### config.mk
export PLATFORM = asap7
export DESIGN_NAME = fir_dec_avg_buf
export DESIGN_NICKNAME = d
export VERILOG_FILES = /design/src/rtl/fir_pkg.sv /design/src/rtl/fir_sync_fifo.sv /design/src/rtl/fir_dec_avg_buf.sv
export SDC_FILE = /design/constraint.sdc
export NUM_CORES = 1
export LEC_CHECK = 0
export ABC_AREA = 1
export ABC_CLOCK_PERIOD_IN_PS = 490
export BUFFER_PORTS_ARGS = -buffer_cell BUFx2_ASAP7_75t_R
export CAP_MARGIN = 15
export CORE_AREA = 1.2 1.2 18 18.2
export CORNER = TC
export DETAILED_ROUTE_END_ITERATION = 12
export DIE_AREA = 0 0 19.2 19.4
export GPL_TIMING_DRIVEN = 0
export HOLD_SLACK_MARGIN = 15.0
export PLACE_DENSITY = 0.49
export SKIP_CTS_REPAIR_TIMING = 1
export SYNTH_ARGS = -nofsm -noshare
export SYNTH_HDL_FRONTEND = slang
export SYNTH_SLANG_ARGS = --single-unit
### constraint.sdc
# times in ps, capacitances in fF
create_clock -name clk -period 490 [get_ports clk]
set_clock_uncertainty 15 [all_clocks]
set_input_delay 98 -clock clk [delete_from_list [all_inputs] [get_ports clk]]
set_output_delay 98 -clock clk [all_outputs]
set_load 0.5 [all_outputs]
### src/rtl/fir_pkg.sv
// Shared definitions for the FIR chain: sample width and the defaults
// used by the decimating averager and its output buffer.
package fir_pkg;
  localparam int FIR_DW       = 8;
  localparam int DEF_LOG2_DEC = 2;
  localparam int DEF_AW       = 3;

  typedef logic [FIR_DW-1:0] sample_t;
endpackage

### src/rtl/fir_sync_fifo.sv
// Show-ahead synchronous FIFO: dout presents the head entry whenever the
// FIFO is non-empty and reads 0 when empty.
module fir_sync_fifo #(
  parameter int DW = 8,
  parameter int AW = 3
) (
  input  logic          clk,
  input  logic          rst,
  input  logic          clear,
  input  logic          push,
  input  logic          pop,
  input  logic [DW-1:0] din,
  output logic [DW-1:0] dout,
  output logic          empty,
  output logic          full,
  output logic [AW:0]   count
);
  localparam logic [AW:0] DEPTH = {1'b1, {AW{1'b0}}};

  logic [DW-1:0] mem [2**AW];
  logic [AW-1:0] rd_ptr;
  logic [AW-1:0] wr_ptr;
  logic          do_push;
  logic          do_pop;

  assign empty   = (count == '0);
  assign full    = (count == DEPTH);
  assign do_pop  = pop & ~empty & ~clear;
  // A pop on the same edge frees the slot, so a push into a full FIFO is legal then.
  assign do_push = push & ~clear & (~full | do_pop);
  assign dout    = empty ? '0 : mem[rd_ptr];

  always_ff @(posedge clk) begin
    if (do_push) mem[wr_ptr] <= din;
  end

  always_ff @(posedge clk or posedge rst) begin
    if (rst) begin
      rd_ptr <= '0;
      wr_ptr <= '0;
      count  <= '0;
    end else if (clear) begin
      rd_ptr <= '0;
      wr_ptr <= '0;
      count  <= '0;
    end else begin
      if (do_push) wr_ptr <= wr_ptr + AW'(1);
      if (do_pop)  rd_ptr <= rd_ptr + AW'(1);
      if (do_push && !do_pop)      count <= count + (AW+1)'(1);
      else if (do_pop && !do_push) count <= count - (AW+1)'(1);
    end
  end
endmodule

### src/rtl/fir_dec_avg_buf.sv
// Averages each block of 2**LOG2_DEC valid FIR samples (truncating) and
// buffers the averages in a show-ahead FIFO drained through valid/ready.
module fir_dec_avg_buf
  import fir_pkg::*;
#(
  parameter int DW       = FIR_DW,
  parameter int LOG2_DEC = DEF_LOG2_DEC,
  parameter int AW       = DEF_AW
) (
  input  logic          clk,
  input  logic          rst,
  input  logic          clear,
  input  logic          in_valid,
  input  logic [DW-1:0] in_data,
  output logic          out_valid,
  input  logic          out_ready,
  output logic [DW-1:0] out_data,
  output logic [AW:0]   out_count,
  output logic          overflow
);
  localparam int SW = DW + LOG2_DEC;

  logic [LOG2_DEC-1:0] phase;
  logic [SW-1:0]       acc;
  logic [SW-1:0]       sum;
  logic [DW-1:0]       avg;
  logic                block_end;
  logic                push;
  logic                pop;
  logic                empty;
  logic                full;

  // Handshake: a word transfers on any rising edge where out_valid and
  // out_ready are both high; out_valid never depends on out_ready.
  assign out_valid = ~empty;
  assign pop       = out_valid & out_ready & ~clear;

  assign block_end = in_valid & (&phase) & ~clear;
  assign sum       = acc + {{LOG2_DEC{1'b0}}, in_data};
  assign avg       = sum[SW-1:LOG2_DEC];
  assign push      = block_end & (~full | pop);

  always_ff @(posedge clk or posedge rst) begin
    if (rst) begin
      phase    <= '0;
      acc      <= '0;
      overflow <= 1'b0;
    end else if (clear) begin
      phase    <= '0;
      acc      <= '0;
      overflow <= 1'b0;
    end else begin
      if (in_valid) begin
        phase <= phase + LOG2_DEC'(1);
        acc   <= (phase == '0) ? {{LOG2_DEC{1'b0}}, in_data} : sum;
      end
      if (block_end && full && !pop) overflow <= 1'b1;
    end
  end

  fir_sync_fifo #(
    .DW(DW),
    .AW(AW)
  ) u_fifo (
    .clk   (clk),
    .rst   (rst),
    .clear (clear),
    .push  (push),
    .pop   (pop),
    .din   (avg),
    .dout  (out_data),
    .empty (empty),
    .full  (full),
    .count (out_count)
  );
endmodule
### asap7_excerpts/config.mk
# From asap7/config.mk (excerpt)
# The design's config.mk overrides what is set with ?=.
export DONT_USE_CELLS          = *x1p*_ASAP7* *xp*_ASAP7*
export DONT_USE_CELLS          += SDF* ICG*
export PLACE_DENSITY ?= 0.60
export MIN_ROUTING_LAYER       ?= M2
export MIN_CLK_ROUTING_LAYER   ?= M4
export MAX_ROUTING_LAYER       ?= M7
### asap7_excerpts/tech.lef
# From asap7/lef/asap7_tech_1x_201209.lef (excerpt)
LAYER M2
  TYPE ROUTING ;
  DIRECTION HORIZONTAL ;
  WIDTH 0.018 ;
  PITCH 0.045 0.036 ;
END M2
LAYER M3
  TYPE ROUTING ;
  DIRECTION VERTICAL ;
  PITCH 0.036 ;
  WIDTH 0.018 ;
END M3
LAYER M4
  TYPE ROUTING ;
  DIRECTION HORIZONTAL ;
  PITCH 0.048 ;
  WIDTH 0.024 ;
END M4
LAYER M5
  TYPE ROUTING ;
  DIRECTION VERTICAL ;
  PITCH 0.048 ;
  WIDTH 0.024 ;
END M5
LAYER M6
  TYPE ROUTING ;
  DIRECTION HORIZONTAL ;
  PITCH 0.064 ;
  WIDTH 0.032 ;
END M6
LAYER M7
  TYPE ROUTING ;
  DIRECTION VERTICAL ;
  PITCH 0.064 ;
  WIDTH 0.032 ;
  TYPE ROUTING ;
  DIRECTION VERTICAL ;
END M7
# From asap7/lef/asap7sc7p5t_28_R_1x_220121a.lef (excerpt)
SITE asap7sc7p5t
  CLASS CORE ;
  SIZE 0.054 BY 0.270 ;
END asap7sc7p5t
### asap7_excerpts/setRC.tcl
# From asap7/setRC.tcl (excerpt)
# Resistance in kohm and capacitance in fF, per um of wire. Final timing uses extracted values instead.
set_layer_rc -layer M2 -resistance 4.62311E-02 -capacitance 1.84542E-01
set_layer_rc -layer M3 -resistance 3.63251E-02 -capacitance 1.53955E-01
set_layer_rc -layer M4 -resistance 2.03083E-02 -capacitance 1.89434E-01
set_layer_rc -layer M5 -resistance 1.93005E-02 -capacitance 1.71593E-01
set_layer_rc -layer M6 -resistance 1.18619E-02 -capacitance 1.76146E-01
set_layer_rc -layer M7 -resistance 1.25311E-02 -capacitance 1.47030E-01
set_wire_rc -signal -resistance 3.23151E-02 -capacitance 1.73323E-01
set_wire_rc -clock -resistance 5.13971E-02 -capacitance 1.44549E-01
### asap7_excerpts/cells.lib
/* An excerpt, not the whole library; the values are those that the flow read. Cells: for some kinds
   of gate, the type with the most instances after synthesis of the first run. It also covers part
   of the worst setup path after synthesis of the first run. Delay tables are given for some arcs of
   that path, cut to the rows and columns near its slews and loads. Where several tables fit an
   arc's edges, the slowest sets its delay; tables that set no delay on this path are left out.
   Further tables are examples, with their first few index points only. All files have the units and
   conditions of the first. Other cells, attributes and tables are omitted. */
/* asap7/lib/NLDM/asap7sc7p5t_AO_RVT_TT_nldm_211120.lib.gz */
library (asap7sc7p5t_AO_RVT_TT_nldm_211120) {
  delay_model : table_lookup;
  capacitive_load_unit (1,ff);
  leakage_power_unit : "1pW";
  time_unit : "1ps";
  voltage_unit : "1V";
  nom_temperature : 25;
  nom_voltage : 0.7;
  operating_conditions (PVT_0P7V_25C) {
    process : 1;
    temperature : 25;
    voltage : 0.7;
  }
  power_lut_template (power_template_7x7_x1) {
    variable_1 : input_transition_time;
    variable_2 : total_output_net_capacitance;
  }
  cell (AO21x1_ASAP7_75t_R) {
    area : 0.08748;
    leakage_power () {
      value : 121.333;
    }
    pin (Y) {
      direction : output;
      function : "(A1 * A2) + (B)";
      internal_power () {
        related_pin : "B";
        when : "(!A1 * !A2)";
        rise_power (power_template_7x7_x1) {
          index_1 ("5, 10");
          index_2 ("0.72, 1.44, 2.88");
          values ( \
            "0.101072, 0.105126, 0.108445", \
            "0.096912, 0.100737, 0.104178" \
          );
        }
      }
    }
    pin (A1) {
      direction : input;
      capacitance : 0.556025;
      rise_capacitance : 0.556025;
      fall_capacitance : 0.547479;
    }
    pin (A2) {
      direction : input;
      capacitance : 0.57002;
      rise_capacitance : 0.57002;
      fall_capacitance : 0.56961;
    }
    pin (B) {
      direction : input;
      capacitance : 0.570737;
      rise_capacitance : 0.56451;
      fall_capacitance : 0.570737;
    }
  }
}
/* asap7/lib/NLDM/asap7sc7p5t_INVBUF_RVT_TT_nldm_220122.lib.gz */
library (asap7sc7p5t_INVBUF_RVT_TT_nldm_211120) {
  lu_table_template (delay_template_7x7_x1) {
    variable_1 : input_net_transition;
    variable_2 : total_output_net_capacitance;
  }
  cell (INVx1_ASAP7_75t_R) {
    area : 0.04374;
    pin (Y) {
      direction : output;
      function : "!A";
      timing () {
        related_pin : "A";
        timing_sense : negative_unate;
        timing_type : combinational;
        cell_fall (delay_template_7x7_x1) {
          index_1 ("10, 20, 40, 80");
          index_2 ("0.72, 1.44, 2.88");
          values ( \
            "7.71302, 10.1596, 14.8368", \
            "10.1061, 13.3743, 18.4017", \
            "13.269, 17.8226, 24.5832", \
            "17.3575, 23.7179, 33.1966" \
          );
        }
      }
    }
    pin (A) {
      direction : input;
      capacitance : 0.619928;
      rise_capacitance : 0.619928;
      fall_capacitance : 0.619647;
    }
  }
}
/* asap7/lib/NLDM/asap7sc7p5t_OA_RVT_TT_nldm_211120.lib.gz */
library (asap7sc7p5t_OA_RVT_TT_nldm_211120) {
  lu_table_template (delay_template_7x7_x1) {
    variable_1 : input_net_transition;
    variable_2 : total_output_net_capacitance;
  }
  cell (OAI21x1_ASAP7_75t_R) {
    area : 0.11664;
    pin (Y) {
      direction : output;
      function : "(!A1 * !A2) + (!B)";
      timing () {
        related_pin : "A2";
        timing_sense : negative_unate;
        timing_type : combinational;
        cell_rise (delay_template_7x7_x1) {
          index_1 ("10, 20, 40");
          index_2 ("0.72, 1.44, 2.88");
          values ( \
            "11.6909, 14.5349, 20.1832", \
            "14.1583, 17.2087, 22.8561", \
            "17.7709, 21.4119, 27.9083" \
          );
        }
      }
    }
    pin (A1) {
      direction : input;
      capacitance : 1.1124;
      rise_capacitance : 1.1124;
      fall_capacitance : 1.09705;
    }
    pin (A2) {
      direction : input;
      capacitance : 0.952497;
      rise_capacitance : 0.952497;
      fall_capacitance : 0.952422;
    }
    pin (B) {
      direction : input;
      capacitance : 1.25069;
      rise_capacitance : 1.24855;
      fall_capacitance : 1.25069;
    }
  }
}
/* asap7/lib/NLDM/asap7sc7p5t_SEQ_RVT_TT_nldm_220123.lib */
library (asap7sc7p5t_SEQ_RVT_TT_nldm_220123) {
  power_lut_template (passive_power_template_7x1) {
    variable_1 : input_transition_time;
  }
  cell (DFFHQNx1_ASAP7_75t_R) {
    area : 0.2916;
    leakage_power () {
      value : 229.737;
    }
    pin (QN) {
      direction : output;
      function : "IQN";
    }
    pin (CLK) {
      direction : input;
      capacitance : 0.474736;
      rise_capacitance : 0.474467;
      fall_capacitance : 0.474736;
      internal_power () {
        when : "(!D * !QN)";
        fall_power (passive_power_template_7x1) {
          index_1 ("5, 10");
          values ( \
            "0.573837, 0.570405" \
          );
        }
      }
    }
    pin (D) {
      direction : input;
      capacitance : 0.558822;
      rise_capacitance : 0.558822;
      fall_capacitance : 0.555706;
    }
    ff (IQN,IQNN) {
      clocked_on : "CLK";
      next_state : "!D";
    }
  }
}
/* asap7/lib/NLDM/asap7sc7p5t_SIMPLE_RVT_TT_nldm_211120.lib.gz */
library (asap7sc7p5t_SIMPLE_RVT_TT_nldm_211120) {
  lu_table_template (delay_template_7x7_x1) {
    variable_1 : input_net_transition;
    variable_2 : total_output_net_capacitance;
  }
  cell (AND3x1_ASAP7_75t_R) {
    area : 0.08748;
    pin (Y) {
      direction : output;
      function : "(A * B * C)";
      timing () {
        related_pin : "B";
        timing_sense : positive_unate;
        timing_type : combinational;
        cell_fall (delay_template_7x7_x1) {
          index_1 ("5, 10, 20, 40");
          index_2 ("0.72, 1.44, 2.88");
          values ( \
            "14.5214, 17.1845, 22.0656", \
            "16.3601, 19.0343, 23.9222", \
            "19.7583, 22.4385, 27.3335", \
            "24.8667, 27.6454, 32.6509" \
          );
        }
      }
    }
    pin (A) {
      direction : input;
      capacitance : 0.589755;
      rise_capacitance : 0.589102;
      fall_capacitance : 0.589755;
    }
    pin (B) {
      direction : input;
      capacitance : 0.553015;
      rise_capacitance : 0.553015;
      fall_capacitance : 0.541101;
    }
    pin (C) {
      direction : input;
      capacitance : 0.55229;
      rise_capacitance : 0.55229;
      fall_capacitance : 0.539277;
    }
  }
  cell (FAx1_ASAP7_75t_R) {
    area : 0.20412;
    pin (CON) {
      direction : output;
      function : "(!A * !B) + (!A * !CI) + (!B * !CI)";
      timing () {
        related_pin : "CI";
        timing_sense : negative_unate;
        timing_type : combinational;
        when : "(!A * B)";
        cell_rise (delay_template_7x7_x1) {
          index_1 ("5, 10, 20");
          index_2 ("0.72, 1.44, 2.88");
          values ( \
            "18.5292, 24.3588, 35.7799", \
            "20.0723, 25.8776, 37.3081", \
            "23.0903, 28.9828, 40.3977" \
          );
        }
      }
    }
    pin (SN) {
      direction : output;
      function : "(A * B * !CI) + (A * !B * CI) + (!A * B * CI) + (!A * !B * !CI)";
    }
    pin (A) {
      direction : input;
      capacitance : 1.82696;
      rise_capacitance : 1.82329;
      fall_capacitance : 1.82696;
    }
    pin (B) {
      direction : input;
      capacitance : 1.99671;
      rise_capacitance : 1.99586;
      fall_capacitance : 1.99671;
    }
    pin (CI) {
      direction : input;
      capacitance : 1.49446;
      rise_capacitance : 1.4923;
      fall_capacitance : 1.49446;
    }
  }
  cell (NOR2x1_ASAP7_75t_R) {
    area : 0.08748;
    leakage_power () {
      value : 82.0628;
    }
    pin (Y) {
      direction : output;
      function : "(!A * !B)";
      timing () {
        related_pin : "B";
        timing_sense : negative_unate;
        timing_type : combinational;
        cell_fall (delay_template_7x7_x1) {
          index_1 ("10, 20, 40");
          index_2 ("1.44, 2.88, 5.76");
          values ( \
            "11.5417, 16.4448, 25.7787", \
            "14.8341, 19.867, 29.299", \
            "19.5744, 26.2043, 36.3938" \
          );
        }
      }
    }
    pin (A) {
      direction : input;
      capacitance : 1.00136;
      rise_capacitance : 0.963743;
      fall_capacitance : 1.00136;
    }
    pin (B) {
      direction : input;
      capacitance : 1.01718;
      rise_capacitance : 1.01718;
      fall_capacitance : 1.01471;
    }
  }
}
* The excerpt's cells in the synthesized netlist of the first run
Instances and area:
- AO21x1 | count 98, total area 8.573 µm²
- NOR2x1 | count 70, total area 6.124 µm²
- DFFHQNx1 | count 64, total area 18.662 µm²
- INVx1 | count 46, total area 2.012 µm²
- OAI21x1 | count 13, total area 1.516 µm²
- AND3x1 | count 12, total area 1.050 µm²
- FAx1 | count 3, total area 0.612 µm²
- types not in the excerpt (30) | count 222, total area 30.603 µm²
- all cells | count 528, total area 69.153 µm²

* Cell delays on the worst setup path before layout of the first run
OpenSTA, ideal clock, no wires.
Start of the path: path kind in2reg, input arrival 98.0 ps
Arcs:
- INVx1 | timing arc A to Y, edge in and out fall to rise, input transition 0.0 ps, fanout 3, load 2.58 fF, arc delay 12.6 ps
- NOR2x1 | timing arc B to Y, edge in and out rise to fall, input transition 24.5 ps, fanout 3, load 2.74 fF, arc delay 20.8 ps
- AOI21x1 | timing arc B to Y, edge in and out fall to rise, input transition 31.2 ps, fanout 2, load 1.57 fF, arc delay 21.5 ps
- INVx1 | timing arc A to Y, edge in and out rise to fall, input transition 25.7 ps, fanout 1, load 1.49 fF, arc delay 14.8 ps
- FAx1 | timing arc CI to CON, edge in and out fall to rise, input transition 16.2 ps, fanout 2, load 1.59 fF, arc delay 29.0 ps
- INVx1 | timing arc A to Y, edge in and out rise to fall, input transition 49.1 ps, fanout 2, load 1.09 fF, arc delay 16.7 ps
- AND3x1 | timing arc B to Y, edge in and out fall to fall, input transition 18.5 ps, fanout 2, load 1.54 fF, arc delay 22.3 ps
- OAI21x1 | timing arc A2 to Y, edge in and out fall to rise, input transition 13.6 ps, fanout 2, load 2.76 fF, arc delay 20.7 ps
- XOR2x2 | timing arc A to Y, edge in and out rise to fall, input transition 32.0 ps, fanout 9, load 8.65 fF, arc delay 45.8 ps
- OAI21x1 | timing arc A2 to Y, edge in and out fall to rise, input transition 35.4 ps, fanout 1, load 0.56 fF, arc delay 16.2 ps
At the end point: arrival 318.5 ps, data required time 448.7 ps, slack 130.2 ps

==> impl_metrics.py, run 1 <==
metrics = {
    "outcome": {
        "status": "completed",
    },
    "sta": {
        "finalSetupViolCount": 0,
        "fin_crit_sh_pct": 94.9,
        "slew_headroom_pct": 34.8,
        "period_minus_slack_ps": 465,
        "hold_viol_final": 0,
        "clock.fmax_mhz": 2150,
        "final-max-slew-violation-count": 0,
        "tightest_slew_ps": 209,
        "rsz0062_at_grt": "no",
        "fin_tns_setup_ps": 0,
    },
    "floorplanning": {
        "initial_utilization_pct": 24.7,
        "die_w_um": 19.2,
        "dieHeight_um": 19.4,
        "fp-row-count": 62,
        "core_area_um2": 280,
        "io_pins": 27,
        "die_area_um2": 372,
    },
    "synthesis": {
        "synth-seq-cells": 87,
        "synth_seq_area_share_pct": 39.6,
        "yosysWarnings": 1,
        "synth.distinct_cells": 37,
        "synth_top_area_share_pct": 27.0,
        "async_reset_ff_share_pct": 26.4,
        "synth_cells": 528,
        "synth.avg_cell_area_um2": 0.131,
        "synth_most_common_cell": "AO21x1",
        "dominantRegCellSynth": "DFFHQNx1",
        "syn_area_um2": 69.2,
        "synth_area_leaders": "DFFHQNx1, DFFASRHQNx1, AO21x1",
        "yosysTopAreaCell": "DFFHQNx1",
        "synthTopCellsByCount": "AO21x1, NOR2x1, DFFHQNx1",
    },
    "cells_and_area": {
        "final_nets": 603,
        "area_delta_synth_final_pct": 11.5,
        "drive_above_1_share_pct": 28.3,
        "diodes": 0,
        "stdcell_count": 715,
        "finish.utilization_pct": 27.5,
    },
    "clock_network": {
        "clock_path_buffers": 2,
        "numCtsBuffers": 9,
        "cts_sinks": 87,
        "clk_latency_ps": 67,
        "cts_tree": "built",
        "h-tree-depth": 3,
        "cts_root_buf": "BUFx4",
        "cts.clk_slew.worst_paths_ps": 29,
    },
    "drt": {
        "wl_per_cell_um": 2.05,
        "vias": 4629,
        "drc": 0,
        "drt_pass1_iterations": 3,
        "drt_wl_total_um": 1460,
        "vias_per_cell": 6.47,
        "final_antenna_net_count": 0,
        "drt_iter0_drc": 66,
    },
    "critical_path": {
        "cp.required_ps": 377,
        "worstSetupPathType": "reg2out",
        "path_cells": "BUFx2 > INVx1 > BUFx2 > AO21x1 > AO21x1 > AO32x1 > NOR2x1 > BUFx2",
        "cpMostUsedCell": "BUFx2",
        "crit_fanout": 10,
        "rr_startpoint": "acc[1]$_DFFE_PP0P_",
        "critPathMaxStageDelay_ps": 59,
        "reg2regPathDepth": 11,
        "critPathBufInv": 4,
        "crit_path_top_delay_cell": "DFFASRHQNx1",
        "cpLargestDelayFamily": "buffers and inverters",
        "crit_start": "u_fifo.rd_ptr[1]$_DFFE_PP0P_",
        "worst-path-stages": 8,
        "r2r-end": "u_fifo.mem[1][7]$_DFFE_PP_",
        "critPathArrivalTime_ps": 352,
        "cp-endpoint": "out_data[6]",
        "end_kind": "output port",
        "r2r_setup_slack_ps": 111,
        "worst_setup_path_start_kind": "register",
    },
    "place": {
        "post-place-cells": 700,
        "dp_hpwl_um": 1110,
        "gp_congestion": 0.547,
        "portBuffers": 26,
    },
    "grt": {
        "grt_usage_pct": 4.85,
        "grt_pass1_vias": 4403,
        "grt_first_pass_wirelength_um": 2260,
        "grt-ovfl-total": 0,
        "grt_start_max_net_pins": 24,
    },
    "run": {
        "drv_cap": 0,
    },
    "power_and_ir_drop": {
        "p_leak_uw": 0.0683,
        "ir_worst_vdd_mv": 1.35,
        "p_per_area_nw_per_um2": 7500,
    },
    "worst_hold_path": {
        "hold_class": "in2reg",
    },
}
[registers in the layout, indices dropped and copies added (netlist names)]
| register | flops |
|---|---|
| acc | 10 |
| overflow | 1 |
| phase | 2 |
| u_fifo.count | 4 |
| u_fifo.mem | 64 |
| u_fifo.rd_ptr | 3 |
| u_fifo.wr_ptr | 3 |
[worst min path at each step]
stage	startpoint	to	slack, ps	cells after the start
6_report	in_data[7]	acc[7]$_DFFE_PP0P_	42	3
3_5_place_dp	acc[5]$_DFFE_PP0P_	acc[5]$_DFFE_PP0P_	49	1
2_1_floorplan	u_fifo.mem[3][5]$_DFFE_PP_	u_fifo.mem[3][5]$_DFFE_PP_	46	2
5_1_grt	in_data[7]	acc[7]$_DFFE_PP0P_	38	3
3_3_place_gp	u_fifo.mem[3][5]$_DFFE_PP_	u_fifo.mem[3][5]$_DFFE_PP_	49	2
4_1_cts	in_data[7]	acc[7]$_DFFE_PP0P_	39	3
[tightest hold or removal path, stage by stage]
cell and delay (ps):
BUFx2 20, OAI21x1 14, OAI21x1 9
[power by group]
| part | internal [µW] | switching (µW) |
|---|---|---|
| registers | 211 | 12.5 |
| clock network | 42.2 | 76.6 |
| logic | 105 | 131 |
[logic make-up (layout without fill, tap and decap cells)]
| kind of cell | Yosys count | after routing | share of synthesized area (%) |
|---|---|---|---|
| AOI/OAI and AO/OA | 188 | 188 | 27.3 |
| and+or+nand+nor | 158 | 158 | 21.6 |
| DFF | 87 | 87 | 39.6 |
| buffers and inverters | 79 | 120 | 7.74 |
| xor gates and xnor gates | 11 | 11 | 2.55 |
| adders and majority gates | 4 | 4 | 1.08 |
| other | 1 | 23 | 0.0633 |
[per-layer routing]
| metal | wire length (µm) | share of wire [%] | vias up | global-route usage (%) |
|---|---|---|---|---|
| M7 | 0 | 0 | - | 0 |
| M6 | 0 | 0 | 0 | 0 |
| M5 | 29 | 2.0 | 0 | 1.08 |
| M4 | 79 | 5.4 | 26 | 1.50 |
| M3 | 698 | 48 | 169 | 9.35 |
| M2 | 657 | 45 | 2600 | 11.7 |
| M1 | - | - | 1834 | - |
[layout make-up]
cell class | instances | area, µm²
plain buffers | 22 | 2.51
clock buffers | 10 | 1.04
clock inverters | 5 | 0.437
fillers | 1257 | 203
inverters | 57 | 2.84
multi-input cells | 361 | 36.4
flip-flops and latches | 87 | 27.4
well taps | 124 | 3.62
tie cells | 23 | 1.01
repair buffers | 26 | 1.90
[through the flow]
step | total power (µW) | cell area, µm² | hold WS, ps | setup WS [ps]
final | 579 | 77.1 | 42.4 | 25.2
after global routing | 603 | 77.1 | 38.3 | 8.16
after CTS | 585 | 77.1 | 39.5 | 20.5
after detailed placement | 471 | 75.6 | 48.9 | 82.0
after global placement | 469 | 75.6 | 48.7 | 85.5
after floorplan | 407 | 70.1 | 46.1 | 130
[cell usage in the layout, fill, tap and decap left out, types with 2 or more instances in the layout]
cell type     n
BUFx6f        4
NAND2x2      11
BUFx4f        2
NAND2x1      22
AND3x1       12
FAx1          3
AOI21x1      27
INVx2         3
INVx3         6
AO21x1       98
INVx1        46
OR3x1         2
XOR2x2        9
NOR2x1       70
BUFx4         9
DFFHQNx1     64
TIEHIx1      23
OA21x2        2
NOR2x2        5
INVx4         5
AND2x2       31
BUFx2        40
AO32x1       12
AND2x4        2
OAI21x1      13
BUFx12f       3
XNOR2x2       2
DFFASRHQNx1  23
OAI22x1       5
AO21x2       27
Note: power is estimated with default switching activity, not from simulation.
==> run 2, diff against run 1 <==
Settings changed: CORE_AREA 1.2 1.2 18 18.2 to 1.2 1.2 22.8 14.4, DIE_AREA 0 0 19.2 19.4 to 0 0 24 15.6.
==> run 2 against run 1 <==
Compared with the run above:
- clock power is 35% higher
- die area rose by 0.52%
- critical path type unchanged
- critical path depth is the same
- maximum frequency rose by 1.6%
- wire length up 7.7%
- first-iteration DRC count decreased by 7.6%
- cell count down 3.8%
- combinational power grew 3%
- worst setup slack better by 7.2 ps
==> impl_metrics.py, run 2 (synthesized netlist as in run 1, its figures left out) <==
metrics = {
    "outcome": {
        "status": "completed",
    },
    "power_and_ir_drop": {
        "p_clk_share_pct": 25.6,
        "switching_share_pct": 36.6,
        "combPwrFrac_pct": 38.5,
        "internal_power_uw": 398,
        "p_seq_share_pct": 35.8,
        "ir_worst_vdd_mv": 2.09,
        "power_switching_uw": 230,
        "p_leak_uw": 0.0697,
        "p_per_area_nw_per_um2": 8150,
        "total_power_uw": 628,
    },
    "cells_and_area": {
        "drive_above_1_share_pct": 28.4,
        "final_common_cell": "AO21x1",
        "largest_register_ffs": 64,
        "final_nets": 603,
        "area_delta_synth_final_pct": 11.5,
        "seqCellArea_um2": 27.4,
        "regMostFlops": "u_fifo.mem",
        "stdcell_count": 688,
        "multi_input_area_um2": 36.4,
        "diodes": 0,
        "final_cell_mix": "AO21x1, NOR2x1, DFFHQNx1",
        "fill_cells": 1244,
        "reg_top3": "u_fifo.mem (64), acc (10), u_fifo.count (4)",
    },
    "critical_path": {
        "worstSetupPathType": "reg2out",
        "cp.required_ps": 377,
        "crit_path_top_delay_cell": "DFFASRHQNx1",
        "end_kind": "output port",
        "critPathMaxStageDelay_ps": 55,
        "critPathBufInv": 4,
        "cpMostUsedCell": "BUFx2",
        "cpLargestDelayFamily": "buffers and inverters",
        "worst_setup_path_start_kind": "register",
        "critPathArrivalTime_ps": 345,
        "path_cells": "BUFx2 > INVx1 > BUFx2 > AO21x1 > AO21x1 > AO32x1 > NOR2x1 > BUFx2",
        "crit_fanout": 10,
    },
    "clock_network": {
        "clock_path_buffers": 2,
        "cts_root_buf": "BUFx8",
        "clk_latency_ps": 57,
        "numCtsBuffers": 9,
        "cts_sinks": 87,
        "cts.clk_slew.worst_paths_ps": 17,
        "cts_tree": "built",
        "h-tree-depth": 3,
    },
    "place": {
        "dp_hpwl_um": 1220,
        "portBuffers": 26,
        "gp_congestion": 0.559,
        "post-place-cells": 672,
        "dp_slack_ps": 82.2,
    },
    "run": {
        "drv_cap": 0,
    },
    "grt": {
        "busiest_layer": "M2",
        "grtUsagem4_pct": 2.73,
        "grtUsagem3_pct": 8.27,
        "grt_util_m2_pct": 13.7,
        "grt-ovfl-total": 0,
        "grt_pass1_vias": 4333,
        "grt_start_max_net_pins": 24,
        "grt_usage_pct": 5.23,
        "grt_first_pass_wirelength_um": 2390,
    },
    "sta": {
        "finalSetupViolCount": 0,
        "slew_headroom_pct": 34.2,
        "finalWorstSetupSlack_ps": 32.3,
        "tightest_slew_ps": 211,
        "clock.fmax_mhz": 2190,
        "final-max-slew-violation-count": 0,
        "fin_crit_sh_pct": 93.4,
        "period_minus_slack_ps": 458,
        "fin_tns_setup_ps": 0,
        "hold_viol_final": 0,
        "rsz0062_at_grt": "no",
    },
    "drt": {
        "final_antenna_net_count": 0,
        "m2_length_um": 760,
        "drt_iter0_drc": 61,
        "vias": 4794,
        "drt_wl_total_um": 1580,
        "vias_per_cell": 6.97,
        "drt_pass1_iterations": 4,
        "wl_per_cell_um": 2.29,
        "wl_m4_um": 162,
        "wl_m3_um": 626,
        "drc": 0,
    },
    "floorplanning": {
        "dieHeight_um": 15.6,
        "io_pins": 27,
        "core_area_um2": 279,
        "initial_utilization_pct": 24.8,
        "fp-row-count": 48,
        "die_area_um2": 374,
        "die_w_um": 24,
    },
    "worst_hold_path": {
        "hold_class": "reg2reg",
    },
}
==> run 2: changes by cell type in the layout (fill, tap and decap cells not counted), sizes merged <==
cell | previous run | this run
BUF | 58 | 60
INV | 62 | 61
==> run 2: path summary, 6_finish.rpt <==
check                                             start                          end  slack, ps  depth (start not counted)
max                        u_fifo.rd_ptr[1]$_DFFE_PP0P_                  out_data[6]         32                          8
min                                  acc[5]$_DFFE_PP0P_           acc[5]$_DFFE_PP0P_         48                          1
max reg2reg                          acc[1]$_DFFE_PP0P_           acc[9]$_DFFE_PP0P_        116                         11
min reg2reg                          acc[5]$_DFFE_PP0P_           acc[5]$_DFFE_PP0P_         48                          1
max in group asynchronous                           rst           acc[6]$_DFFE_PP0P_        346                          2
min in group asynchronous                           rst  u_fifo.count[3]$_DFFE_PP0P_         75                          2
==> run 2: power groups by stage <==
stage / clock, µW / sequential, µW / combinational, µW
5_1_grt: 172 / 226 / 255
6_report: 161 / 225 / 242
4_1_cts: 164 / 225 / 244
3_3_place_gp: 0 / 231 / 243
3_5_place_dp: 0 / 231 / 243
2_1_floorplan: 0 / 230 / 177
==> run 2: area by class of cell <==
type	count	area share, %
multi-input cells	361	47.2
well taps	96	3.63
clock inverters	4	0.454
clock buffers	12	2.55
plain buffers	22	3.25
flip-flops and latches	87	35.5
tie cells	23	1.30
inverters	57	3.69
repair buffers	26	2.46
==> run 2: metal layers <==
metal  part of all wire, %  up-vias
M3                      40      241
M4                      10       33
M2                      48     2685
M1                       -     1835
M7                       0        -
M5                     1.8        0
M6                       0        0
==> run 2: through the flow <==
step           instance area (µm²)  hold WS [ps]  utilization, %
2_1_floorplan                 70.1          46.1               -
3_3_place_gp                  74.8          48.0            26.8
3_5_place_dp                  74.8          48.8            26.8
4_1_cts                       77.1          48.3            27.6
5_1_grt                       77.1          51.4            27.6
6_report                      77.1          47.5            27.6
